The PDK used here is ASAP7 with modified .lib files: the timing, capacitance and power values were changed, while the .lef, .gds and wire RC files are unchanged. All results below are for the modified .lib, and differ from what the original PDK gives.

### src/rtl/seq_multiplier_if.sv
`default_nettype none
// ============================================================================
//  Module      : seq_multiplier_if
//  Description : Request/response bundle between the EX stage and the
//                sequential RV32M multiplier.
//  Revision    : 1.0  initial release
// ============================================================================
interface seq_multiplier_if #(
    parameter int N = 32
);
    logic         start;
    logic [1:0]   op;
    logic [N-1:0] a;
    logic [N-1:0] b;
    logic [N-1:0] result;
    logic         busy;
    logic         done;

    // Requester side (EX-stage control)
    modport master (
        output start, op, a, b,
        input  result, busy, done
    );

    // Multiplier side
    modport slave (
        input  start, op, a, b,
        output result, busy, done
    );
endinterface
`default_nettype wire

### src/rtl/seq_multiplier.sv
`default_nettype none
// ============================================================================
//  Module      : seq_multiplier
//  Description : Radix-2 shift-and-add multiplier for MUL/MULH/MULHSU/MULHU.
//                Magnitudes are multiplied over N cycles and the 2N-bit
//                product is conditionally negated before the half is picked.
//  Revision    : 1.0  initial release
// ============================================================================
module seq_multiplier #(
    parameter int N = 32
) (
    input  wire logic        clk,
    input  wire logic        rst,
    seq_multiplier_if.slave  bus
);

    localparam int CW = (N > 1) ? $clog2(N) : 1;

    typedef enum logic [1:0] {
        S_IDLE = 2'd0,
        S_RUN  = 2'd1,
        S_DONE = 2'd2
    } state_t;

    state_t          r_state;
    state_t          w_state_nxt;
    logic            w_accept;
    logic            w_last;

    logic [2*N-1:0]  r_p;
    logic [N-1:0]    r_mcand;
    logic [CW-1:0]   r_count;
    logic            r_neg;
    logic            r_hi;
    logic [N-1:0]    r_result;

    logic            w_sa;
    logic            w_sb;
    logic [N-1:0]    w_mcand_ld;
    logic [N-1:0]    w_mplier_ld;
    logic [N:0]      w_sum;
    logic [2*N-1:0]  w_p_next;
    logic [2*N-1:0]  w_prod;

    // Operand signs: a is signed for MULH/MULHSU, b only for MULH.
    assign w_sa        = bus.a[N-1] & (bus.op == 2'b01 || bus.op == 2'b10);
    assign w_sb        = bus.b[N-1] & (bus.op == 2'b01);
    // Magnitude of -2^(N-1) wraps to itself, which is correct as unsigned.
    assign w_mcand_ld  = w_sa ? (~bus.a + {{(N-1){1'b0}}, 1'b1}) : bus.a;
    assign w_mplier_ld = w_sb ? (~bus.b + {{(N-1){1'b0}}, 1'b1}) : bus.b;

    // One add-and-shift step; the adder carry becomes the new top bit.
    assign w_sum    = {1'b0, r_p[2*N-1:N]} + {1'b0, (r_p[0] ? r_mcand : {N{1'b0}})};
    assign w_p_next = {w_sum, r_p[N-1:1]};
    assign w_prod   = r_neg ? (~w_p_next + {{(2*N-1){1'b0}}, 1'b1}) : w_p_next;

    // State register
    always_ff @(posedge clk) begin
        if (rst) begin
            r_state <= S_IDLE;
        end else begin
            r_state <= w_state_nxt;
        end
    end

    // Next-state logic; start is only honoured when not iterating
    always_comb begin
        w_state_nxt = r_state;
        w_accept    = 1'b0;
        w_last      = 1'b0;
        case (r_state)
            S_IDLE, S_DONE: begin
                if (bus.start) begin
                    w_accept    = 1'b1;
                    w_state_nxt = S_RUN;
                end else begin
                    w_state_nxt = S_IDLE;
                end
            end
            S_RUN: begin
                if (r_count == CW'(N - 1)) begin
                    w_last      = 1'b1;
                    w_state_nxt = S_DONE;
                end
            end
            default: w_state_nxt = S_IDLE;
        endcase
    end

    // Datapath: load on accept, iterate in RUN, capture result on last step
    always_ff @(posedge clk) begin
        if (rst) begin
            r_p      <= '0;
            r_mcand  <= '0;
            r_count  <= '0;
            r_neg    <= 1'b0;
            r_hi     <= 1'b0;
            r_result <= '0;
        end else if (w_accept) begin
            r_mcand <= w_mcand_ld;
            r_p     <= {{N{1'b0}}, w_mplier_ld};
            r_count <= '0;
            r_neg   <= w_sa ^ w_sb;
            r_hi    <= (bus.op != 2'b00);
        end else if (r_state == S_RUN) begin
            r_p     <= w_p_next;
            r_count <= r_count + CW'(1);
            if (w_last) begin
                r_result <= r_hi ? w_prod[2*N-1:N] : w_prod[N-1:0];
            end
        end
    end

    assign bus.result = r_result;
    assign bus.busy   = (r_state == S_RUN);
    assign bus.done   = (r_state == S_DONE);

endmodule
`default_nettype wire

### src/flat_wrapper.sv
// flat-port wrapper written by rule: the top's interface ports become plain ports
module seq_multiplier_flat 
#(
    parameter int N = 32
)
  (clk, rst, bus_start, bus_op, bus_a, bus_b, bus_result, bus_busy, bus_done);
  seq_multiplier_if #(.N(N)) bus_i ();
  input  wire logic clk;
  input  wire logic rst;
  input wire logic [$bits(bus_i.start)-1:0] bus_start;
  input wire logic [$bits(bus_i.op)-1:0] bus_op;
  input wire logic [$bits(bus_i.a)-1:0] bus_a;
  input wire logic [$bits(bus_i.b)-1:0] bus_b;
  output wire logic [$bits(bus_i.result)-1:0] bus_result;
  output wire logic [$bits(bus_i.busy)-1:0] bus_busy;
  output wire logic [$bits(bus_i.done)-1:0] bus_done;
  assign bus_i.start = bus_start;
  assign bus_i.op = bus_op;
  assign bus_i.a = bus_a;
  assign bus_i.b = bus_b;
  assign bus_result = bus_i.result;
  assign bus_busy = bus_i.busy;
  assign bus_done = bus_i.done;
  seq_multiplier #(.N(N)) u_core (.clk(clk), .rst(rst), .bus(bus_i));
endmodule
### config.mk
export PLATFORM = asap7
export DESIGN_NAME = seq_multiplier_flat
export DESIGN_NICKNAME = d
export VERILOG_FILES = /design/src/rtl/seq_multiplier_if.sv /design/src/rtl/seq_multiplier.sv /design/src/flat_wrapper.sv
export SDC_FILE = /design/constraint.sdc
export NUM_CORES = 1
export LEC_CHECK = 0
export ABC_AREA = 1
export BC_NLDM_LIB_FILES = /design/modified/asap7sc7p5t_AO_RVT_FF_nldm_211120.lib /design/modified/asap7sc7p5t_INVBUF_RVT_FF_nldm_220122.lib /design/modified/asap7sc7p5t_OA_RVT_FF_nldm_211120.lib /design/modified/asap7sc7p5t_SIMPLE_RVT_FF_nldm_211120.lib /design/modified/asap7sc7p5t_SEQ_RVT_FF_nldm_220123.lib
export BUFFER_PORTS_ARGS = -buffer_cell BUFx2_ASAP7_75t_R
export CAP_MARGIN = 5
export CORE_ASPECT_RATIO = 1.4
export CORE_UTILIZATION = 50
export CORNER = BC
export CTS_BUF_LIST = BUFx16f_ASAP7_75t_R
export CTS_CLUSTER_SIZE = 24
export DETAILED_ROUTE_END_ITERATION = 8
export PLACE_DENSITY = 0.72
export SYNTH_ARGS = -nofsm -noshare
export SYNTH_HDL_FRONTEND = slang
export SYNTH_SLANG_ARGS = --single-unit
### constraint.sdc
# times in ps, capacitances in fF
create_clock -name clk -period 280 [get_ports clk]
set_input_delay 28 -clock clk [delete_from_list [all_inputs] [get_ports clk]]
set_output_delay 28 -clock clk [all_outputs]
set_load 5 [all_outputs]
### asap7_excerpts/config.mk
# From asap7/config.mk (excerpt)
# The design's config.mk overrides what is set with ?=.
export DONT_USE_CELLS          = *x1p*_ASAP7* *xp*_ASAP7*
export DONT_USE_CELLS          += SDF* ICG*
export MIN_ROUTING_LAYER       ?= M2
export MIN_CLK_ROUTING_LAYER   ?= M4
export MAX_ROUTING_LAYER       ?= M7
### asap7_excerpts/tech.lef
# From asap7/lef/asap7_tech_1x_201209.lef (excerpt)
LAYER M2
  TYPE ROUTING ;
  DIRECTION HORIZONTAL ;
  WIDTH 0.018 ;
  PITCH 0.045 0.036 ;
END M2
LAYER M3
  TYPE ROUTING ;
  DIRECTION VERTICAL ;
  PITCH 0.036 ;
  WIDTH 0.018 ;
END M3
LAYER M4
  TYPE ROUTING ;
  DIRECTION HORIZONTAL ;
  PITCH 0.048 ;
  WIDTH 0.024 ;
END M4
LAYER M5
  TYPE ROUTING ;
  DIRECTION VERTICAL ;
  PITCH 0.048 ;
  WIDTH 0.024 ;
END M5
LAYER M6
  TYPE ROUTING ;
  DIRECTION HORIZONTAL ;
  PITCH 0.064 ;
  WIDTH 0.032 ;
END M6
LAYER M7
  TYPE ROUTING ;
  DIRECTION VERTICAL ;
  PITCH 0.064 ;
  WIDTH 0.032 ;
  TYPE ROUTING ;
  DIRECTION VERTICAL ;
END M7
# From asap7/lef/asap7sc7p5t_28_R_1x_220121a.lef (excerpt)
SITE asap7sc7p5t
  CLASS CORE ;
  SIZE 0.054 BY 0.270 ;
END asap7sc7p5t
### asap7_excerpts/setRC.tcl
# From asap7/setRC.tcl (excerpt)
# kohm/um and fF/um, for estimates until the routed wires are extracted.
set_layer_rc -layer M2 -resistance 4.62311E-02 -capacitance 1.84542E-01
set_layer_rc -layer M3 -resistance 3.63251E-02 -capacitance 1.53955E-01
set_layer_rc -layer M4 -resistance 2.03083E-02 -capacitance 1.89434E-01
set_layer_rc -layer M5 -resistance 1.93005E-02 -capacitance 1.71593E-01
set_layer_rc -layer M6 -resistance 1.18619E-02 -capacitance 1.76146E-01
set_layer_rc -layer M7 -resistance 1.25311E-02 -capacitance 1.47030E-01
set_wire_rc -signal -resistance 3.23151E-02 -capacitance 1.73323E-01
set_wire_rc -clock -resistance 5.13971E-02 -capacitance 1.44549E-01
### asap7_excerpts/modified/cells.lib
/* Modified .lib (not the original ASAP7 values) */
/* Excerpt of the modified library that the flow read. Cells: for some kinds of gate, the type with
   the most instances after synthesis of the first run. It also covers part of the worst setup path
   after synthesis of the first run. Some of that path's arcs have their delay table, with only the
   index points near the path's slews and loads. Where several tables fit an arc's edges, the
   slowest sets its delay; tables that set no delay on this path are left out. Further tables are
   examples, with their first few index points only. Units and nominal conditions, the same in each
   file, are given once. Everything else is left out. */
/* /design/modified/asap7sc7p5t_AO_RVT_FF_nldm_211120.lib (modified) */
library (asap7sc7p5t_AO_RVT_FF_nldm_211120) {
  delay_model : table_lookup;
  capacitive_load_unit (1,ff);
  leakage_power_unit : "1pW";
  time_unit : "1ps";
  voltage_unit : "1V";
  nom_voltage : 0.77;
  lu_table_template (delay_template_7x7_x1) {
    variable_1 : input_net_transition;
    variable_2 : total_output_net_capacitance;
  }
  cell (AO21x1_ASAP7_75t_R) {
    area : 0.08748;
    leakage_power () {
      value : 73.8136;
    }
    pin (Y) {
      direction : output;
      function : "(A1 * A2) + (B)";
      max_capacitance : 46.08;
      timing () {
        related_pin : "A1";
        timing_sense : positive_unate;
        timing_type : combinational;
        cell_rise (delay_template_7x7_x1) {
          index_1 ("5, 10, 20");
          index_2 ("0.72, 1.44");
          values ( \
            "11.6902, 13.8468", \
            "12.5226, 14.6827", \
            "13.9008, 16.1004" \
          );
        }
      }
    }
    pin (A1) {
      direction : input;
      capacitance : 0.514607;
    }
    pin (A2) {
      direction : input;
      capacitance : 0.526364;
    }
    pin (B) {
      direction : input;
      capacitance : 0.526604;
    }
  }
}
/* /design/modified/asap7sc7p5t_INVBUF_RVT_FF_nldm_220122.lib (modified) */
library (asap7sc7p5t_INVBUF_RVT_FF_nldm_211120) {
  lu_table_template (delay_template_7x7_x1) {
    variable_1 : input_net_transition;
    variable_2 : total_output_net_capacitance;
  }
  cell (BUFx12f_ASAP7_75t_R) {
    area : 0.26244;
    pin (Y) {
      direction : output;
      function : "A";
      max_capacitance : 368.64;
      timing () {
        related_pin : "A";
        timing_sense : positive_unate;
        timing_type : combinational;
        cell_rise (delay_template_7x7_x1) {
          index_1 ("5, 10, 20");
          index_2 ("5.76, 11.52, 23.04");
          values ( \
            "10.4749, 12.1297, 14.991", \
            "11.8282, 13.4794, 16.3382", \
            "14.0427, 15.713, 18.5838" \
          );
        }
      }
    }
    pin (A) {
      direction : input;
      capacitance : 1.82122;
    }
  }
  cell (BUFx2_ASAP7_75t_R) {
    area : 0.0729;
    leakage_power () {
      value : 66.9735;
    }
    pin (Y) {
      direction : output;
      function : "A";
      max_capacitance : 92.16;
    }
    pin (A) {
      direction : input;
      capacitance : 0.403929;
    }
  }
  cell (INVx1_ASAP7_75t_R) {
    area : 0.04374;
    leakage_power () {
      value : 29.6807;
    }
    pin (Y) {
      direction : output;
      function : "!A";
      max_capacitance : 46.08;
    }
    pin (A) {
      direction : input;
      capacitance : 0.464927;
    }
  }
  cell (INVx3_ASAP7_75t_R) {
    area : 0.0729;
    pin (Y) {
      direction : output;
      function : "!A";
      max_capacitance : 92.16;
      timing () {
        related_pin : "A";
        timing_sense : negative_unate;
        timing_type : combinational;
        cell_rise (delay_template_7x7_x1) {
          index_1 ("5, 10");
          index_2 ("1.44, 2.88");
          values ( \
            "2.86066, 3.72971", \
            "3.64573, 4.78098" \
          );
        }
      }
    }
    pin (A) {
      direction : input;
      capacitance : 1.33243;
    }
  }
}
/* /design/modified/asap7sc7p5t_OA_RVT_FF_nldm_211120.lib (modified) */
library (asap7sc7p5t_OA_RVT_FF_nldm_211120) {
  lu_table_template (delay_template_7x7_x1) {
    variable_1 : input_net_transition;
    variable_2 : total_output_net_capacitance;
  }
  power_lut_template (power_template_7x7_x1) {
    variable_1 : input_transition_time;
    variable_2 : total_output_net_capacitance;
  }
  cell (OAI21x1_ASAP7_75t_R) {
    area : 0.11664;
    leakage_power () {
      value : 95.2376;
    }
    pin (Y) {
      direction : output;
      function : "(!A1 * !A2) + (!B)";
      max_capacitance : 46.08;
      timing () {
        related_pin : "A2";
        timing_sense : negative_unate;
        timing_type : combinational;
        cell_rise (delay_template_7x7_x1) {
          index_1 ("10, 20");
          index_2 ("2.88, 5.76, 11.52");
          values ( \
            "12.1057, 18.2734, 30.5565", \
            "14.1194, 20.3173, 32.6007" \
          );
        }
      }
      internal_power () {
        related_pin : "B";
        when : "(!A1 * A2)";
        rise_power (power_template_7x7_x1) {
          index_1 ("5, 10");
          index_2 ("0.72, 1.44, 2.88");
          values ( \
            "0.591797, 0.60324, 0.619155", \
            "0.578087, 0.584992, 0.599582" \
          );
        }
      }
    }
    pin (A1) {
      direction : input;
      capacitance : 0.966584;
    }
    pin (A2) {
      direction : input;
      capacitance : 0.841558;
    }
    pin (B) {
      direction : input;
      capacitance : 1.07553;
    }
  }
}
/* /design/modified/asap7sc7p5t_SIMPLE_RVT_FF_nldm_211120.lib (modified) */
library (asap7sc7p5t_SIMPLE_RVT_FF_nldm_250407) {
  lu_table_template (delay_template_7x7) {
    variable_1 : input_net_transition;
    variable_2 : total_output_net_capacitance;
  }
  power_lut_template (power_template_7x7) {
    variable_1 : input_transition_time;
    variable_2 : total_output_net_capacitance;
  }
  cell (AND2x2_ASAP7_75t_R) {
    area : 0.08748;
    cell_leakage_power : 62.1449;
    leakage_power () {
      value : 62.1449;
    }
    pin (Y) {
      direction : output;
      function : "(A * B)";
      max_capacitance : 92.16;
    }
    pin (A) {
      direction : input;
      capacitance : 0.520285;
    }
    pin (B) {
      direction : input;
      capacitance : 0.53085;
    }
  }
  cell (AND3x4_ASAP7_75t_R) {
    area : 0.20412;
    pin (Y) {
      direction : output;
      function : "(A * B * C)";
      max_capacitance : 184.32;
      timing () {
        related_pin : "A";
        timing_sense : positive_unate;
        timing_type : combinational;
        cell_fall (delay_template_7x7) {
          index_1 ("10, 20, 40, 80");
          index_2 ("2.88, 5.76");
          values ( \
            "11.762, 13.3073", \
            "13.8579, 15.4006", \
            "17.3512, 18.9618", \
            "22.3027, 24.0409" \
          );
        }
      }
    }
    pin (A) {
      direction : input;
      capacitance : 0.998439;
    }
    pin (B) {
      direction : input;
      capacitance : 0.957453;
    }
    pin (C) {
      direction : input;
      capacitance : 0.990095;
    }
  }
  cell (FAx1_ASAP7_75t_R) {
    area : 0.20412;
    cell_leakage_power : 119.253;
    leakage_power () {
      value : 119.253;
    }
    pin (CON) {
      direction : output;
      function : "(!A * !B) + (!A * !CI) + (!B * !CI)";
      max_capacitance : 46.08;
      timing () {
        related_pin : "CI";
        timing_sense : negative_unate;
        timing_type : combinational;
        when : "(!A * B)";
        cell_rise (delay_template_7x7) {
          index_1 ("5, 10, 20");
          index_2 ("1.44, 2.88, 5.76, 11.52");
          values ( \
            "15.9684, 22.9339, 36.6743, 64.0184", \
            "17.3029, 24.3185, 38.1026, 65.4513", \
            "20.122, 27.1448, 40.9793, 68.4106" \
          );
        }
      }
    }
    pin (SN) {
      direction : output;
      function : "(A * B * !CI) + (A * !B * CI) + (!A * B * CI) + (!A * !B * !CI)";
      max_capacitance : 46.08;
    }
    pin (A) {
      direction : input;
      capacitance : 1.63462;
    }
    pin (B) {
      direction : input;
      capacitance : 1.79358;
    }
    pin (CI) {
      direction : input;
      capacitance : 1.32103;
    }
  }
  cell (NAND2x1_ASAP7_75t_R) {
    area : 0.08748;
    cell_leakage_power : 64.2601;
    leakage_power () {
      value : 64.2601;
    }
    pin (Y) {
      direction : output;
      function : "(!A) + (!B)";
      max_capacitance : 46.08;
    }
    pin (A) {
      direction : input;
      capacitance : 0.863184;
    }
    pin (B) {
      direction : input;
      capacitance : 0.86444;
    }
  }
  cell (NAND2x2_ASAP7_75t_R) {
    area : 0.1458;
    pin (Y) {
      direction : output;
      function : "(!A) + (!B)";
      max_capacitance : 92.16;
      timing () {
        related_pin : "A";
        timing_sense : negative_unate;
        timing_type : combinational;
        cell_rise (delay_template_7x7) {
          index_1 ("10, 20, 40");
          index_2 ("2.88, 5.76, 11.52");
          values ( \
            "8.98902, 12.1027, 18.2046", \
            "11.5774, 14.8259, 20.9469", \
            "15.4067, 19.6428, 26.4784" \
          );
        }
      }
    }
    pin (A) {
      direction : input;
      capacitance : 1.67927;
    }
    pin (B) {
      direction : input;
      capacitance : 1.77741;
    }
  }
  cell (NOR2x1_ASAP7_75t_R) {
    area : 0.08748;
    cell_leakage_power : 45.4142;
    leakage_power () {
      value : 45.4142;
    }
    pin (Y) {
      direction : output;
      function : "(!A * !B)";
      max_capacitance : 46.08;
      timing () {
        related_pin : "B";
        timing_sense : negative_unate;
        timing_type : combinational;
        cell_fall (delay_template_7x7) {
          index_1 ("5, 10");
          index_2 ("0.72, 1.44");
          values ( \
            "3.74698, 4.93219", \
            "4.61093, 5.89701" \
          );
        }
      }
      internal_power () {
        related_pin : "B";
        rise_power (power_template_7x7) {
          index_1 ("5, 10, 20");
          index_2 ("0.72, 1.44, 2.88");
          values ( \
            "0.874165, 0.894367, 0.910616", \
            "0.851704, 0.868458, 0.890536", \
            "0.847735, 0.856236, 0.870317" \
          );
        }
      }
    }
    pin (A) {
      direction : input;
      capacitance : 1.00228;
    }
    pin (B) {
      direction : input;
      capacitance : 1.01585;
    }
  }
  cell (OR3x1_ASAP7_75t_R) {
    area : 0.08748;
    cell_leakage_power : 56.0612;
    leakage_power () {
      value : 56.0612;
    }
    pin (Y) {
      direction : output;
      function : "(A) + (B) + (C)";
      max_capacitance : 46.08;
      timing () {
        related_pin : "A";
        timing_sense : positive_unate;
        timing_type : combinational;
        cell_rise (delay_template_7x7) {
          index_1 ("5, 10, 20");
          index_2 ("0.72, 1.44, 2.88");
          values ( \
            "10.2851, 12.4281, 16.4448", \
            "11.734, 13.8797, 17.9041", \
            "13.713, 15.8896, 19.9691" \
          );
        }
      }
    }
    pin (A) {
      direction : input;
      capacitance : 0.588326;
    }
    pin (B) {
      direction : input;
      capacitance : 0.551868;
    }
    pin (C) {
      direction : input;
      capacitance : 0.581641;
    }
  }
  cell (XOR2x2_ASAP7_75t_R) {
    area : 0.16038;
    cell_leakage_power : 116.713;
    leakage_power () {
      value : 116.713;
    }
    pin (Y) {
      direction : output;
      function : "(A * !B) + (!A * B)";
      max_capacitance : 92.16;
      timing () {
        related_pin : "A";
        timing_sense : non_unate;
        timing_type : combinational;
        cell_rise (delay_template_7x7) {
          index_1 ("20, 40");
          index_2 ("1.44, 2.88, 5.76");
          values ( \
            "21.7682, 23.8484, 27.3825", \
            "24.797, 26.8608, 30.3858" \
          );
        }
      }
    }
    pin (A) {
      direction : input;
      capacitance : 0.975909;
    }
    pin (B) {
      direction : input;
      capacitance : 1.06011;
    }
  }
}
/* /design/modified/asap7sc7p5t_SEQ_RVT_FF_nldm_220123.lib (modified) */
library (asap7sc7p5t_SEQ_RVT_FF_nldm_220123) {
  lu_table_template (delay_template_7x7) {
    variable_1 : input_net_transition;
    variable_2 : total_output_net_capacitance;
  }
  power_lut_template (passive_power_template_7x1) {
    variable_1 : input_transition_time;
  }
  cell (DFFHQNx1_ASAP7_75t_R) {
    area : 0.2916;
    leakage_power () {
      value : 103.982;
    }
    pin (QN) {
      direction : output;
      function : "IQN";
      max_capacitance : 46.08;
      timing () {
        related_pin : "CLK";
        timing_sense : non_unate;
        timing_type : rising_edge;
        cell_rise (delay_template_7x7) {
          index_1 ("5, 10");
          index_2 ("0.72, 1.44");
          values ( \
            "39.1557, 43.02", \
            "40.9802, 44.7984" \
          );
        }
      }
    }
    pin (CLK) {
      direction : input;
      capacitance : 0.53245;
      internal_power () {
        when : "(!D * !QN)";
        fall_power (passive_power_template_7x1) {
          index_1 ("5, 10, 20");
          values ( \
            "1.09491, 1.08607, 1.0782" \
          );
        }
      }
    }
    pin (D) {
      direction : input;
      capacitance : 0.633777;
    }
    ff (IQN,IQNN) {
      clocked_on : "CLK";
      next_state : "!D";
    }
  }
}
# results with the modified .lib
Cells and area after synthesis of the first run, for the excerpt's cell types
{"cell_type": "NOR2x1", "count": 342, "area_um2": 29.918}
{"cell_type": "INVx1", "count": 272, "area_um2": 11.897}
{"cell_type": "NAND2x1", "count": 147, "area_um2": 12.860}
{"cell_type": "AO21x1", "count": 141, "area_um2": 12.335}
{"cell_type": "DFFHQNx1", "count": 137, "area_um2": 39.949}
{"cell_type": "OAI21x1", "count": 130, "area_um2": 15.163}
{"cell_type": "BUFx2", "count": 92, "area_um2": 6.707}
{"cell_type": "AND2x2", "count": 88, "area_um2": 7.698}
{"cell_type": "XOR2x2", "count": 61, "area_um2": 9.783}
{"cell_type": "NAND2x2", "count": 16, "area_um2": 2.333}
{"cell_type": "OR3x1", "count": 8, "area_um2": 0.700}
{"cell_type": "BUFx12f", "count": 5, "area_um2": 1.312}
{"cell_type": "AND3x4", "count": 1, "area_um2": 0.204}
{"cell_type": "FAx1", "count": 1, "area_um2": 0.204}
{"cell_type": "INVx3", "count": 1, "area_um2": 0.073}
{"cell_type": "types not in the excerpt (27)", "count": 449, "area_um2": 54.558}
{"cell_type": "all cells", "count": 1891, "area_um2": 205.695}

Worst setup path after synthesis of the first run, arc by arc
OpenSTA, ideal clock, no wires.
{"block": "synth_path_start", "path_type": "register to register", "launch_clk_at_ps": 0.0}
{"cell_type": "DFFHQNx1", "arc": "CLK->QN", "edge_in_out": "rise->rise", "input_slew_ps": 0.0, "fanout": 1, "load_cap_fF": 0.93, "cell_delay_ps": 38.5, "out_arrival_ps": 38.5}
{"cell_type": "BUFx6f", "arc": "A->Y", "edge_in_out": "rise->rise", "input_slew_ps": 16.3, "fanout": 4, "load_cap_fF": 6.40, "cell_delay_ps": 14.6, "out_arrival_ps": 53.1}
{"cell_type": "BUFx12f", "arc": "A->Y", "edge_in_out": "rise->rise", "input_slew_ps": 8.9, "fanout": 10, "load_cap_fF": 10.98, "cell_delay_ps": 13.0, "out_arrival_ps": 66.1}
{"cell_type": "BUFx12f", "arc": "A->Y", "edge_in_out": "rise->rise", "input_slew_ps": 9.0, "fanout": 10, "load_cap_fF": 14.92, "cell_delay_ps": 14.0, "out_arrival_ps": 80.1}
{"cell_type": "BUFx12f", "arc": "A->Y", "edge_in_out": "rise->rise", "input_slew_ps": 11.0, "fanout": 10, "load_cap_fF": 9.14, "cell_delay_ps": 13.0, "out_arrival_ps": 93.2}
{"cell_type": "NOR2x1", "arc": "B->Y", "edge_in_out": "rise->fall", "input_slew_ps": 8.1, "fanout": 1, "load_cap_fF": 1.32, "cell_delay_ps": 5.3, "out_arrival_ps": 98.5}
{"cell_type": "FAx1", "arc": "CI->CON", "edge_in_out": "fall->rise", "input_slew_ps": 7.9, "fanout": 3, "load_cap_fF": 3.45, "cell_delay_ps": 26.5, "out_arrival_ps": 124.9}
{"cell_type": "NOR3x1", "arc": "C->Y", "edge_in_out": "rise->fall", "input_slew_ps": 49.9, "fanout": 1, "load_cap_fF": 0.84, "cell_delay_ps": 13.1, "out_arrival_ps": 138.0}
{"cell_type": "OAI21x1", "arc": "A2->Y", "edge_in_out": "fall->rise", "input_slew_ps": 13.7, "fanout": 3, "load_cap_fF": 3.16, "cell_delay_ps": 13.4, "out_arrival_ps": 151.5}
{"cell_type": "XOR2x2", "arc": "A->Y", "edge_in_out": "rise->rise", "input_slew_ps": 20.6, "fanout": 4, "load_cap_fF": 3.46, "cell_delay_ps": 24.6, "out_arrival_ps": 176.1}
{"cell_type": "NOR2x1", "arc": "A->Y", "edge_in_out": "rise->fall", "input_slew_ps": 11.8, "fanout": 2, "load_cap_fF": 2.64, "cell_delay_ps": 8.9, "out_arrival_ps": 185.0}
{"cell_type": "NAND2x2", "arc": "A->Y", "edge_in_out": "fall->rise", "input_slew_ps": 11.7, "fanout": 2, "load_cap_fF": 3.48, "cell_delay_ps": 10.1, "out_arrival_ps": 195.1}
{"cell_type": "NOR3x2", "arc": "B->Y", "edge_in_out": "rise->fall", "input_slew_ps": 12.9, "fanout": 2, "load_cap_fF": 2.68, "cell_delay_ps": 8.1, "out_arrival_ps": 203.2}
{"cell_type": "NAND2x2", "arc": "B->Y", "edge_in_out": "fall->rise", "input_slew_ps": 11.2, "fanout": 4, "load_cap_fF": 3.86, "cell_delay_ps": 9.3, "out_arrival_ps": 212.5}
{"cell_type": "OAI21x1", "arc": "A2->Y", "edge_in_out": "rise->fall", "input_slew_ps": 13.4, "fanout": 6, "load_cap_fF": 4.55, "cell_delay_ps": 13.1, "out_arrival_ps": 225.6}
{"cell_type": "AND3x4", "arc": "A->Y", "edge_in_out": "fall->fall", "input_slew_ps": 21.0, "fanout": 5, "load_cap_fF": 4.17, "cell_delay_ps": 14.7, "out_arrival_ps": 240.3}
{"cell_type": "INVx3", "arc": "A->Y", "edge_in_out": "fall->rise", "input_slew_ps": 6.6, "fanout": 3, "load_cap_fF": 2.85, "cell_delay_ps": 4.0, "out_arrival_ps": 244.3}
{"cell_type": "NOR2x1", "arc": "A->Y", "edge_in_out": "rise->fall", "input_slew_ps": 5.1, "fanout": 2, "load_cap_fF": 1.35, "cell_delay_ps": 5.6, "out_arrival_ps": 249.9}
{"cell_type": "AND2x2", "arc": "A->Y", "edge_in_out": "fall->fall", "input_slew_ps": 7.1, "fanout": 1, "load_cap_fF": 1.00, "cell_delay_ps": 9.3, "out_arrival_ps": 259.2}
{"cell_type": "NOR2x1", "arc": "A->Y", "edge_in_out": "fall->rise", "input_slew_ps": 3.9, "fanout": 1, "load_cap_fF": 1.02, "cell_delay_ps": 4.8, "out_arrival_ps": 264.0}
{"cell_type": "NOR2x1", "arc": "B->Y", "edge_in_out": "rise->fall", "input_slew_ps": 6.8, "fanout": 1, "load_cap_fF": 1.01, "cell_delay_ps": 4.6, "out_arrival_ps": 268.6}
{"cell_type": "NOR2x1", "arc": "B->Y", "edge_in_out": "fall->rise", "input_slew_ps": 6.5, "fanout": 1, "load_cap_fF": 0.63, "cell_delay_ps": 4.0, "out_arrival_ps": 272.6}
{"block": "synth_capture", "arrival_ps": 272.6, "t_required_ps": 262.7, "path_slack_ps": -9.9}

# results with the modified .lib
==> qor.csv, run 1 <==
metric,value,unit
insertion_delay,54,ps
drive_gt1_share,34.2,%
grt_overflow_total,0,
dr_wl_m3,2600,um
tns,-1.19,ps
final_common_cell,NOR2x1,
dieHeight,26.0,um
clk_pin_slew,9,ps
route.m4.wl,268,um
grt_pass1_wl,7240,um
avgSynthCellArea,0.109,um2
min_path_type,in2reg,
peakVddDrop,5.96,mV
h-tree-depth,4,
drv_cap,0,
vias,15834,
setup_violations,1,
worst_slew_pin_slew,114,ps
first_pass_iters,4,
syn_inst,1891,
cts_root_buffer,BUFx16f,
finalWeightedCongestion,0.621,
fmax,3560,MHz
clock_skew,20.3,ps
crit_path_start_kind,register,
drv_slew,0,
final_cells,2278,
place_inst,2181,
n_fill_cell,2214,
timing.final.crit_share,100,%
numCtsBuffers,17,
yosys.area.top_type,DFFHQNx1,
io_pins,103,
ys_top_cells_by_area,"DFFHQNx1 19%, NOR2x1 15%, OAI21x1 7.4%, NAND2x1 6.3%, OA21x2 6.3%",
syn-cell-area,206,um2
synth_seq_area_share,19.4,%
row_count,88,
die_x,19.1,um
holdWs,0.391,ps
die_area,498,um2
synthDominantCellAreaShare,19.4,%
track_usage,11.3,%
drt-total-wl,4660,um
final_hold_viol_count,0,
maxSlewHeadroom,64.4,%
clock_sinks,137,
syn-num-nets,1961,
dp_slack,0.194,ps
ys.flop_type,DFFHQNx1,
p_leak,135,nW
coreArea,405,um2
drc,0,
wl_per_cell,2.04,um
diodes,0,
cts_tree,done,
cp.arrival,306,ps
ys_seq_elements,137,
status,"complete, but fails checks",
crit_type,reg2reg,
layout_common_cells,"328 x NOR2x1, 270 x INVx1, 142 x BUFx2",
total_power,3.42,mW
drtIter0Drc,213,
grt_max_degree,61,
wl_m2,1680,um
grt_pass1_vias,14883,
ant_nets,0,
rsz0062_at_grt,true,
ys_warn_count,1,
portBuffers,102,
via_per_inst,6.95,
crit_path_end_kind,register,
powerDensity,14500,nW/um2
syn2layout_area_growth,14.4,%
path_max_fanout,4,
cp.required,305,ps
hpwlAfterDp,3730,um
initial_utilization,50.7,%
worst_slack,-1.19,ps
synth_cell_types,42,
clockBufferDepth,2,
violations,negative setup slack,
fin_nets,2159,
fin_crit,281,ps
ys_async_sr_fraction,0,%
==> report_power, final <==
part           switching, mW  internal [mW]  total [mW]
clock                  0.356          0.655        1.01
sequential            0.0572           1.23        1.28
combinational          0.515          0.615        1.13
total                  0.928           2.49        3.42
==> cell families after synthesis <==
logic type | after synthesis | share of synthesized area [%]
simple gates | 776 | 37.2
buf+inv | 383 | 10.3
xor+xnor | 81 | 6.33
compound gates | 513 | 26.6
fa+ha+maj | 1 | 0.0992
flops | 137 | 19.4
==> final timing paths <==
path / slack (ps) / start / depth (start not counted) / to
worst max register to register: -1 / u_core.r_p[0] / 18 / u_core.bus.result[15]
worst max-delay path: -1 / u_core.r_p[0] / 18 / u_core.bus.result[15]
worst min-delay path: 0.4 / bus_a[23] / 4 / u_core.r_mcand[23]
worst min register to register: 37 / u_core.r_mcand[27] / 1 / u_core.r_mcand[27]
==> stage by stage <==
stage                     area (um2)  utilization, %
after floorplan                  206               -
final                            235            58.0
after CTS                        229            56.4
after global routing             235            58.0
after global placement           220            54.3
after detailed placement         220            54.3
==> timing repair <==
item | 4_1_cts | 5_1_grt
gates resized for setup | 0 | 48
cloned | 0 | 2
setup endpoints to repair | 12 | 21
setup buffers | 3 | 20
endpoints found under the hold margin | 12 | 26
hold buffers | 13 | 27
pin swaps | 0 | 26
==> state kept, by name, indices dropped and copies added, names as in the netlist <==
signal and count:
u_core.r_p 64, u_core.bus.result 32, u_core.r_mcand 32, u_core.r_count 5
u_core.r_state 2, u_core.r_hi 1, u_core.r_neg 1
==> worst max-delay path, cell delays in order, from the launching register on <==
cell and delay, ps:
DFFHQNx2 47, BUFx3 13, BUFx6f 12, NOR3x2 8
FAx1 14, BUFx3 16, NOR3x1 6, OAI21x1 13
XOR2x2 25, NOR2x1 8, NAND2x2 10, NOR3x2 8
NAND2x2 8, OAI21x1 10, BUFx6f 16, NAND2x1 5
AND2x2 9, OA21x2 12, OA21x2 12
==> metal layers <==
layer / part of all wire, % / global-route usage, %
M6: 0 / 0
M7: 0.064 / 0
M4: 5.8 / 1.88
M3: 56 / 26.4
M2: 36 / 23.3
M5: 2.2 / 2.63
==> cell type report <==
class / count / area, um2 / area share [%]
Tap cell: 176 / 5.13 / 2.18
Inverter: 278 / 12.4 / 5.26
Clock inverter: 15 / 1.57 / 0.669
Timing Repair Buffer: 284 / 23.8 / 10.1
Sequential cell: 137 / 40.0 / 17.0
Clock buffer: 17 / 5.45 / 2.32
Multi-Input combinational cell: 1371 / 147 / 62.5
==> synth_stat cells, types with 3 or more instances <==
cell type	instances
OA211x2	15
AO21x1	141
OAI22x1	12
NAND2x2	16
AO32x1	9
NOR3x2	4
AOI221x1	4
OR3x1	8
AOI211x1	3
AND3x1	57
INVx1	272
BUFx12f	5
DFFHQNx1	137
AND2x4	4
NAND3x1	18
OR2x2	4
NOR3x1	52
OR5x1	3
AND4x1	10
NAND2x1	147
BUFx2	92
XOR2x2	61
NOR2x1	342
BUFx6f	3
OAI21x1	130
XNOR2x2	18
NOR2x2	19
AND2x2	88
OA21x2	126
AOI21x1	71
INVx2	5
No activity file was read; power rests on OpenSTA's default activity.
==> run 2, diff against run 1 <==
--- a/config.mk
+++ b/config.mk
@@ -15,7 +15,7 @@
 export CTS_BUF_LIST = BUFx16f_ASAP7_75t_R
 export CTS_CLUSTER_SIZE = 24
 export DETAILED_ROUTE_END_ITERATION = 8
-export PLACE_DENSITY = 0.72
+export PLACE_DENSITY = 0.76
 export SYNTH_ARGS = -nofsm -noshare
 export SYNTH_HDL_FRONTEND = slang
 export SYNTH_SLANG_ARGS = --single-unit
# results with the modified .lib
==> run 2 against run 1 <==
Against the previous run: the run now ends clean; core utilization barely moved; count of clock-buffer cells in the layout did not move; hold slack improved by 2.0 ps; global-route usage fell by 0.16 points; register-to-register slack improved by 7 ps; critical endpoint is now u_core.bus.result[28].
==> qor.csv, run 2 (synthesis results as in run 1) <==
metric,value,unit,change
cpPeakStageDelay,50,ps,+3 ps
die_x,19.1,um,unchanged
clock_skew,9.65,ps,-10.7 ps
fin_nets,2146,,-0.60%
place_inst,2191,,+0.46%
drc,0,,unchanged
powerDensity,14700,nW/um2,+1.3%
status,"complete, no violations",,
row_count,88,,unchanged
io_pins,103,,unchanged
total_power,3.47,mW,+1.3%
peakVddDrop,6.79,mV,+14%
hpwlAfterDp,3700,um,-0.82%
rsz0062_at_grt,true,,
placed_area,221,um2,+0.32%
path_max_fanout,7,,+3
via_per_inst,6.88,,-0.97%
holdWs,2.40,ps,+2.00 ps
grt_pass1_vias,14834,,-0.33%
m2_usage,22.5,%,-0.80 points
drtIter0Drc,242,,+14%
dieHeight,26.0,um,unchanged
use_m3,26.5,%,+0.12 points
fmax,3650,MHz,+2.5%
clockBufferDepth,2,,unchanged
final_cells,2265,,-0.57%
insertion_delay,43,ps,-10 ps
clk_pin_slew,10,ps,about the same
grt_pass1_wl,7170,um,-1.0%
syn2layout_area_growth,14.4,%,about the same
finalWeightedCongestion,0.609,,-1.9%
cts_root_buffer,BUFx16f,,
cpMostUsedCell,NOR2x1,,
track_usage,11.2,%,-0.16 points
drt-total-wl,4570,um,-1.9%
n_fill_cell,2175,,-1.8%
cp_slowest_cell,DFFHQNx2,,
crit_type,reg2reg,,
final_hold_viol_count,0,,unchanged
crit_path_end_kind,register,,
wl_per_cell,2.02,um,-1.3%
initial_utilization,50.7,%,unchanged
largest_reg_flops,64,,unchanged
cp.required,306,ps,about the same
min_path_type,in2reg,,
p_leak,135,nW,about the same
clock_sinks,137,,unchanged
portBuffers,102,,unchanged
maxSlewHeadroom,68.9,%,+4.6 points
grt-busiest-layer,M3,,
grt_max_degree,61,,unchanged
grt_overflow_total,0,,unchanged
drive_gt1_share,33.1,%,-1.1 points
first_pass_iters,4,,unchanged
grt_util_m4,2.34,%,+0.46 points
layout_common_cells,"330 x NOR2x1, 272 x INVx1, 141 x AO21x1",,
vias,15591,,-1.5%
design_area,235,um2,about the same
diodes,0,,unchanged
register_area,40.0,um2,unchanged
fin_crit,274,ps,-6.90 ps
crit_path_start_kind,register,,
cts_tree,done,,
top_register,u_core.r_p,,
setup_violations,0,,-1
numCtsBuffers,17,,unchanged
h-tree-depth,4,,unchanged
path_cells,"BUFx6f, BUFx6f, NOR2x1, NAND2x1, NAND2x2, NOR2x1, NAND2x1, NOR2x1, OAI21x1, BUFx3, NAND2x1, AND2x2, NOR2x1, NOR2x1, NOR2x2, NOR2x2, AND3x1, NOR2x1, NOR3x1, AND2x2, NOR2x1, NOR2x1, NOR2x1",,
worst_slew_pin_slew,99.4,ps,-14.6 ps
coreArea,405,um2,unchanged
drv_cap,0,,unchanged
drv_slew,0,,unchanged
die_area,498,um2,unchanged
tns,0,ps,+1.19 ps
cp.arrival,300,ps,-6 ps
ant_nets,0,,unchanged
final_common_cell,NOR2x1,,
timing.final.crit_share,98.0,%,-2.5 points
multi_input_area,146,um2,-0.64%
-- run 2: cell count changes in the layout (fill, tap and decap cells not counted), moves of 3 or more --
cell	before	now
INVx2	10	7
BUFx2	142	123
CKINVDCx6p67	0	3
BUFx4f	1	4
INVx6	5	2
NAND2x1	128	133
NAND2x2	35	30
-- run 2: worst paths after layout --
path / cells after the start / slack (ps) / from / end
max: 23 / 6 / u_core.r_p[0] / u_core.bus.result[28]
min: 3 / 2 / bus_b[30] / u_core.r_p[30]
max reg2reg: 23 / 6 / u_core.r_p[0] / u_core.bus.result[28]
min reg2reg: 1 / 37 / u_core.r_mcand[27] / u_core.r_mcand[27]
-- run 2: where the power goes --
| part | internal (mW) | switching [mW] | total [mW] | leakage, nW |
|---|---|---|---|---|
| clock | 0.672 | 0.389 | 1.06 | 5.84 |
| combinational | 0.614 | 0.511 | 1.13 | 114 |
| sequential | 1.23 | 0.0562 | 1.28 | 15.4 |
-- run 2: repair_timing --
action | 4_1_cts | 5_1_grt
setup buffers | 3 | 17
gates resized for setup | 4 | 37
pin swaps | 1 | 39
cloned | 0 | 1
hold endpoints to repair | 20 | 0
endpoints found under the setup margin | 8 | 15
hold buffers | 21 | 0
-- run 2: critical path: cells and delay by family (launching register included) --
kind / cells / cell delay [ps]
buf+inv: 3 / 44
simple gates: 19 / 141
flops: 1 / 50
compound gates: 1 / 15
-- run 2: metal layers --
| metal | wire length, um | vias to the layer above |
|---|---|---|
| M5 | 74 | 0 |
| M6 | 0 | 0 |
| M3 | 2590 | 661 |
| M4 | 327 | 72 |
| M7 | 0 | - |
| M2 | 1570 | 8449 |
| M1 | - | 6409 |
-- run 2: area by class of cell --
| class | instances | area share, % |
|---|---|---|
| Sequential cell | 137 | 17.0 |
| Clock inverter | 15 | 1.41 |
| Multi-Input combinational cell | 1371 | 62.0 |
| Timing Repair Buffer | 271 | 9.86 |
| Tap cell | 176 | 2.18 |
| Inverter | 278 | 5.22 |
| Clock buffer | 17 | 2.32 |
-- run 2: per-stage QoR --
stage                     utilization (%)  setup slack [ps]
after CTS                            57.2            -0.257
final                                58.1              5.71
after global routing                 58.1             -1.47
after detailed placement             54.5              5.81
after global placement               54.5              7.56
after floorplan                         -             -7.16
==> run 3, diff against run 2 <==
==> constraint.sdc (replaced) <==
# times in ps, capacitances in fF
create_clock -name clk -period 240 [get_ports clk]
set_input_delay 24 -clock clk [delete_from_list [all_inputs] [get_ports clk]]
set_output_delay 24 -clock clk [all_outputs]
set_load 5 [all_outputs]
# results with the modified .lib
==> run 3 against run 2 <==
Against the previous run: the flow now finishes with violations (negative setup slack); combinational power increased by 31%; first-iteration DRC count increased by 8.3%; cell count increased by 6.9%; power increased by 22%; hold slack improved by 0.83 ps; fmax increased by 1.9%; via count increased by 6.5%.
==> qor.csv, run 3 (synthesis results as in run 1) <==
metric,value,unit,change
numCtsBuffers,17,,unchanged
crit_buf_inv,5,,+2
clk_pin_slew,10,ps,about the same
insertion_delay,41,ps,-3 ps
first_pass_iters,4,,unchanged
setup_violations,31,,+31
vias,16601,,+6.5%
powerDensity,16800,nW/um2,+14%
drv_cap,0,,unchanged
fin_nets,2302,,+7.3%
p_leak,150,nW,+11%
path_delay_family,simple AND/OR/NAND/NOR gates,,
holdWs,3.23,ps,+0.830 ps
cts_tree,done,,
n_fill_cell,2045,,-6.0%
initial_utilization,50.7,%,unchanged
clock_sinks,137,,unchanged
final_hold_viol_count,0,,unchanged
crit_type,reg2reg,,
io_pins,103,,unchanged
maxSlewHeadroom,63.2,%,-5.8 points
worst_slew_pin_slew,118,ps,+18.4 ps
layout_common_cells,"322 x NOR2x1, 266 x INVx1, 244 x BUFx3",,
clock_skew,5.77,ps,-3.88 ps
cp.arrival,299,ps,about the same
portBuffers,102,,unchanged
clockBufferDepth,2,,unchanged
grt_pass1_wl,7610,um,+6.2%
finalWeightedCongestion,0.602,,-1.2%
path_max_fanout,7,,unchanged
cpPeakStageDelay,48,ps,-2 ps
top_register,u_core.r_p,,
drv_slew,0,,unchanged
rsz0062_at_grt,true,,
via_per_inst,6.86,,-0.38%
final_common_cell,NOR2x1,,
grt_max_degree,61,,unchanged
drc,0,,unchanged
cp.required,270,ps,-35 ps
min_path_type,in2reg,,
ant_nets,0,,unchanged
largest_reg_flops,64,,unchanged
drive_gt1_share,38.8,%,+5.7 points
track_usage,11.9,%,+0.70 points
multi_input_area,147,um2,+0.98%
die_area,498,um2,unchanged
violations,negative setup slack,,
syn2layout_area_growth,22.4,%,
fin_crit,269,ps,-5.09 ps
drtIter0Drc,262,,+8.3%
crit_path_start_kind,register,,
hpwlAfterDp,3840,um,+3.9%
row_count,88,,unchanged
wl_per_cell,2.00,um,-0.89%
grt_overflow_total,0,,unchanged
dieHeight,26.0,um,unchanged
timing.final.crit_share,112,%,+14 points
total_power,4.23,mW,+22%
h-tree-depth,4,,unchanged
register_area,40.0,um2,unchanged
drt-total-wl,4840,um,+5.9%
fmax,3710,MHz,+1.9%
fin_util,62.1,%,+4.0 points
worst_slack,-29.2,ps,-34.9 ps
die_x,19.1,um,unchanged
grt_pass1_vias,15838,,+6.8%
status,"complete, but fails checks",,
peakVddDrop,6.99,mV,+2.9%
path_cells,"BUFx6f, BUFx12f, OAI21x1, INVx1, NOR2x2, NAND2x2, INVx1, NAND2x1, OAI21x1, NOR2x2, NOR2x1, NOR2x2, NOR2x1, NAND2x1, BUFx6f, NOR3x1, XOR2x2, NOR2x1, OA21x2, OA21x2",,
crit_path_end_kind,register,,
cts_root_buffer,BUFx16f,,
cp_slowest_cell,DFFHQNx2,,
coreArea,405,um2,unchanged
diodes,0,,unchanged
==> run 3: changes by cell type in the layout (fill, tap and decap cells not counted), moves of 3 or more <==
cell	previous run	this run
NOR2x1	330	322
CKINVDCx8	2	5
NOR3x2	4	7
INVx2	7	11
BUFx4f	4	0
NOR3x1	52	49
INVx1	272	266
BUFx3	130	244
BUFx6f	11	30
BUFx2	123	148
NOR2x2	31	39
==> run 3: metal layers <==
metal | wire length, um | GRT usage, % | vias to the layer above
M1 | - | - | 6716
M2 | 1650 | 23.8 | 9043
M3 | 2720 | 27.9 | 739
M4 | 338 | 2.13 | 103
M5 | 125 | 2.94 | 0
M6 | 0 | 0 | 0
M7 | 0 | 0 | -
==> run 3: final timing paths <==
kind	startpoint	to	slack [ps]	cells past startpoint
setup reg to reg	u_core.r_p[0]	u_core.bus.result[14]	-29	20
hold / removal	bus_op[0]	u_core.r_hi	3	4
hold reg to reg	u_core.r_mcand[27]	u_core.r_mcand[27]	37	1
setup / recovery	u_core.r_p[0]	u_core.bus.result[14]	-29	20
==> run 3: power by group <==
group | switching, mW | total (mW) | internal, mW
Clock | 0.478 | 1.27 | 0.795
Sequential | 0.0526 | 1.48 | 1.43
Combinational | 0.644 | 1.48 | 0.836
==> run 3: area by class of cell <==
type                            instances  area share, %
Clock buffer                           17           2.17
Clock inverter                         15           1.39
Inverter                              278           4.92
Multi-Input combinational cell       1371           58.6
Sequential cell                       137           15.9
Tap cell                              176           2.04
Timing Repair Buffer                  427           15.0
==> run 3: what timing repair did <==
item                                    4_1_cts  5_1_grt
endpoints found under the setup margin       35       32
resized for setup                            38       27
gates cloned                                  2        0
hold buffers                                 46        0
endpoints found under the hold margin        35        0
setup buffers                                19       12
pin swaps                                    32       28
==> run 3: worst min-delay path, delay by kind of cell <==
| family | cells | cell delay [ps] |
|---|---|---|
| AO/OA/AOI/OAI | 1 | 4 |
| buffers and inverters | 2 | 22 |
| AND/OR/NAND/NOR | 1 | 5 |
==> run 3: metrics by stage <==
| step | setup TNS (ps) | worst slack (ps) | std cells | cell area (um2) |
|---|---|---|---|---|
| detailed placement | -630 | -31.2 | 2311 | 233 |
| CTS | -809 | -33.4 | 2409 | 249 |
| global placement | -574 | -27.0 | 2311 | 233 |
| finish | -653 | -29.2 | 2421 | 252 |
| floorplan | -851 | -45.8 | 1891 | 206 |
| global route | -886 | -37.8 | 2421 | 252 |
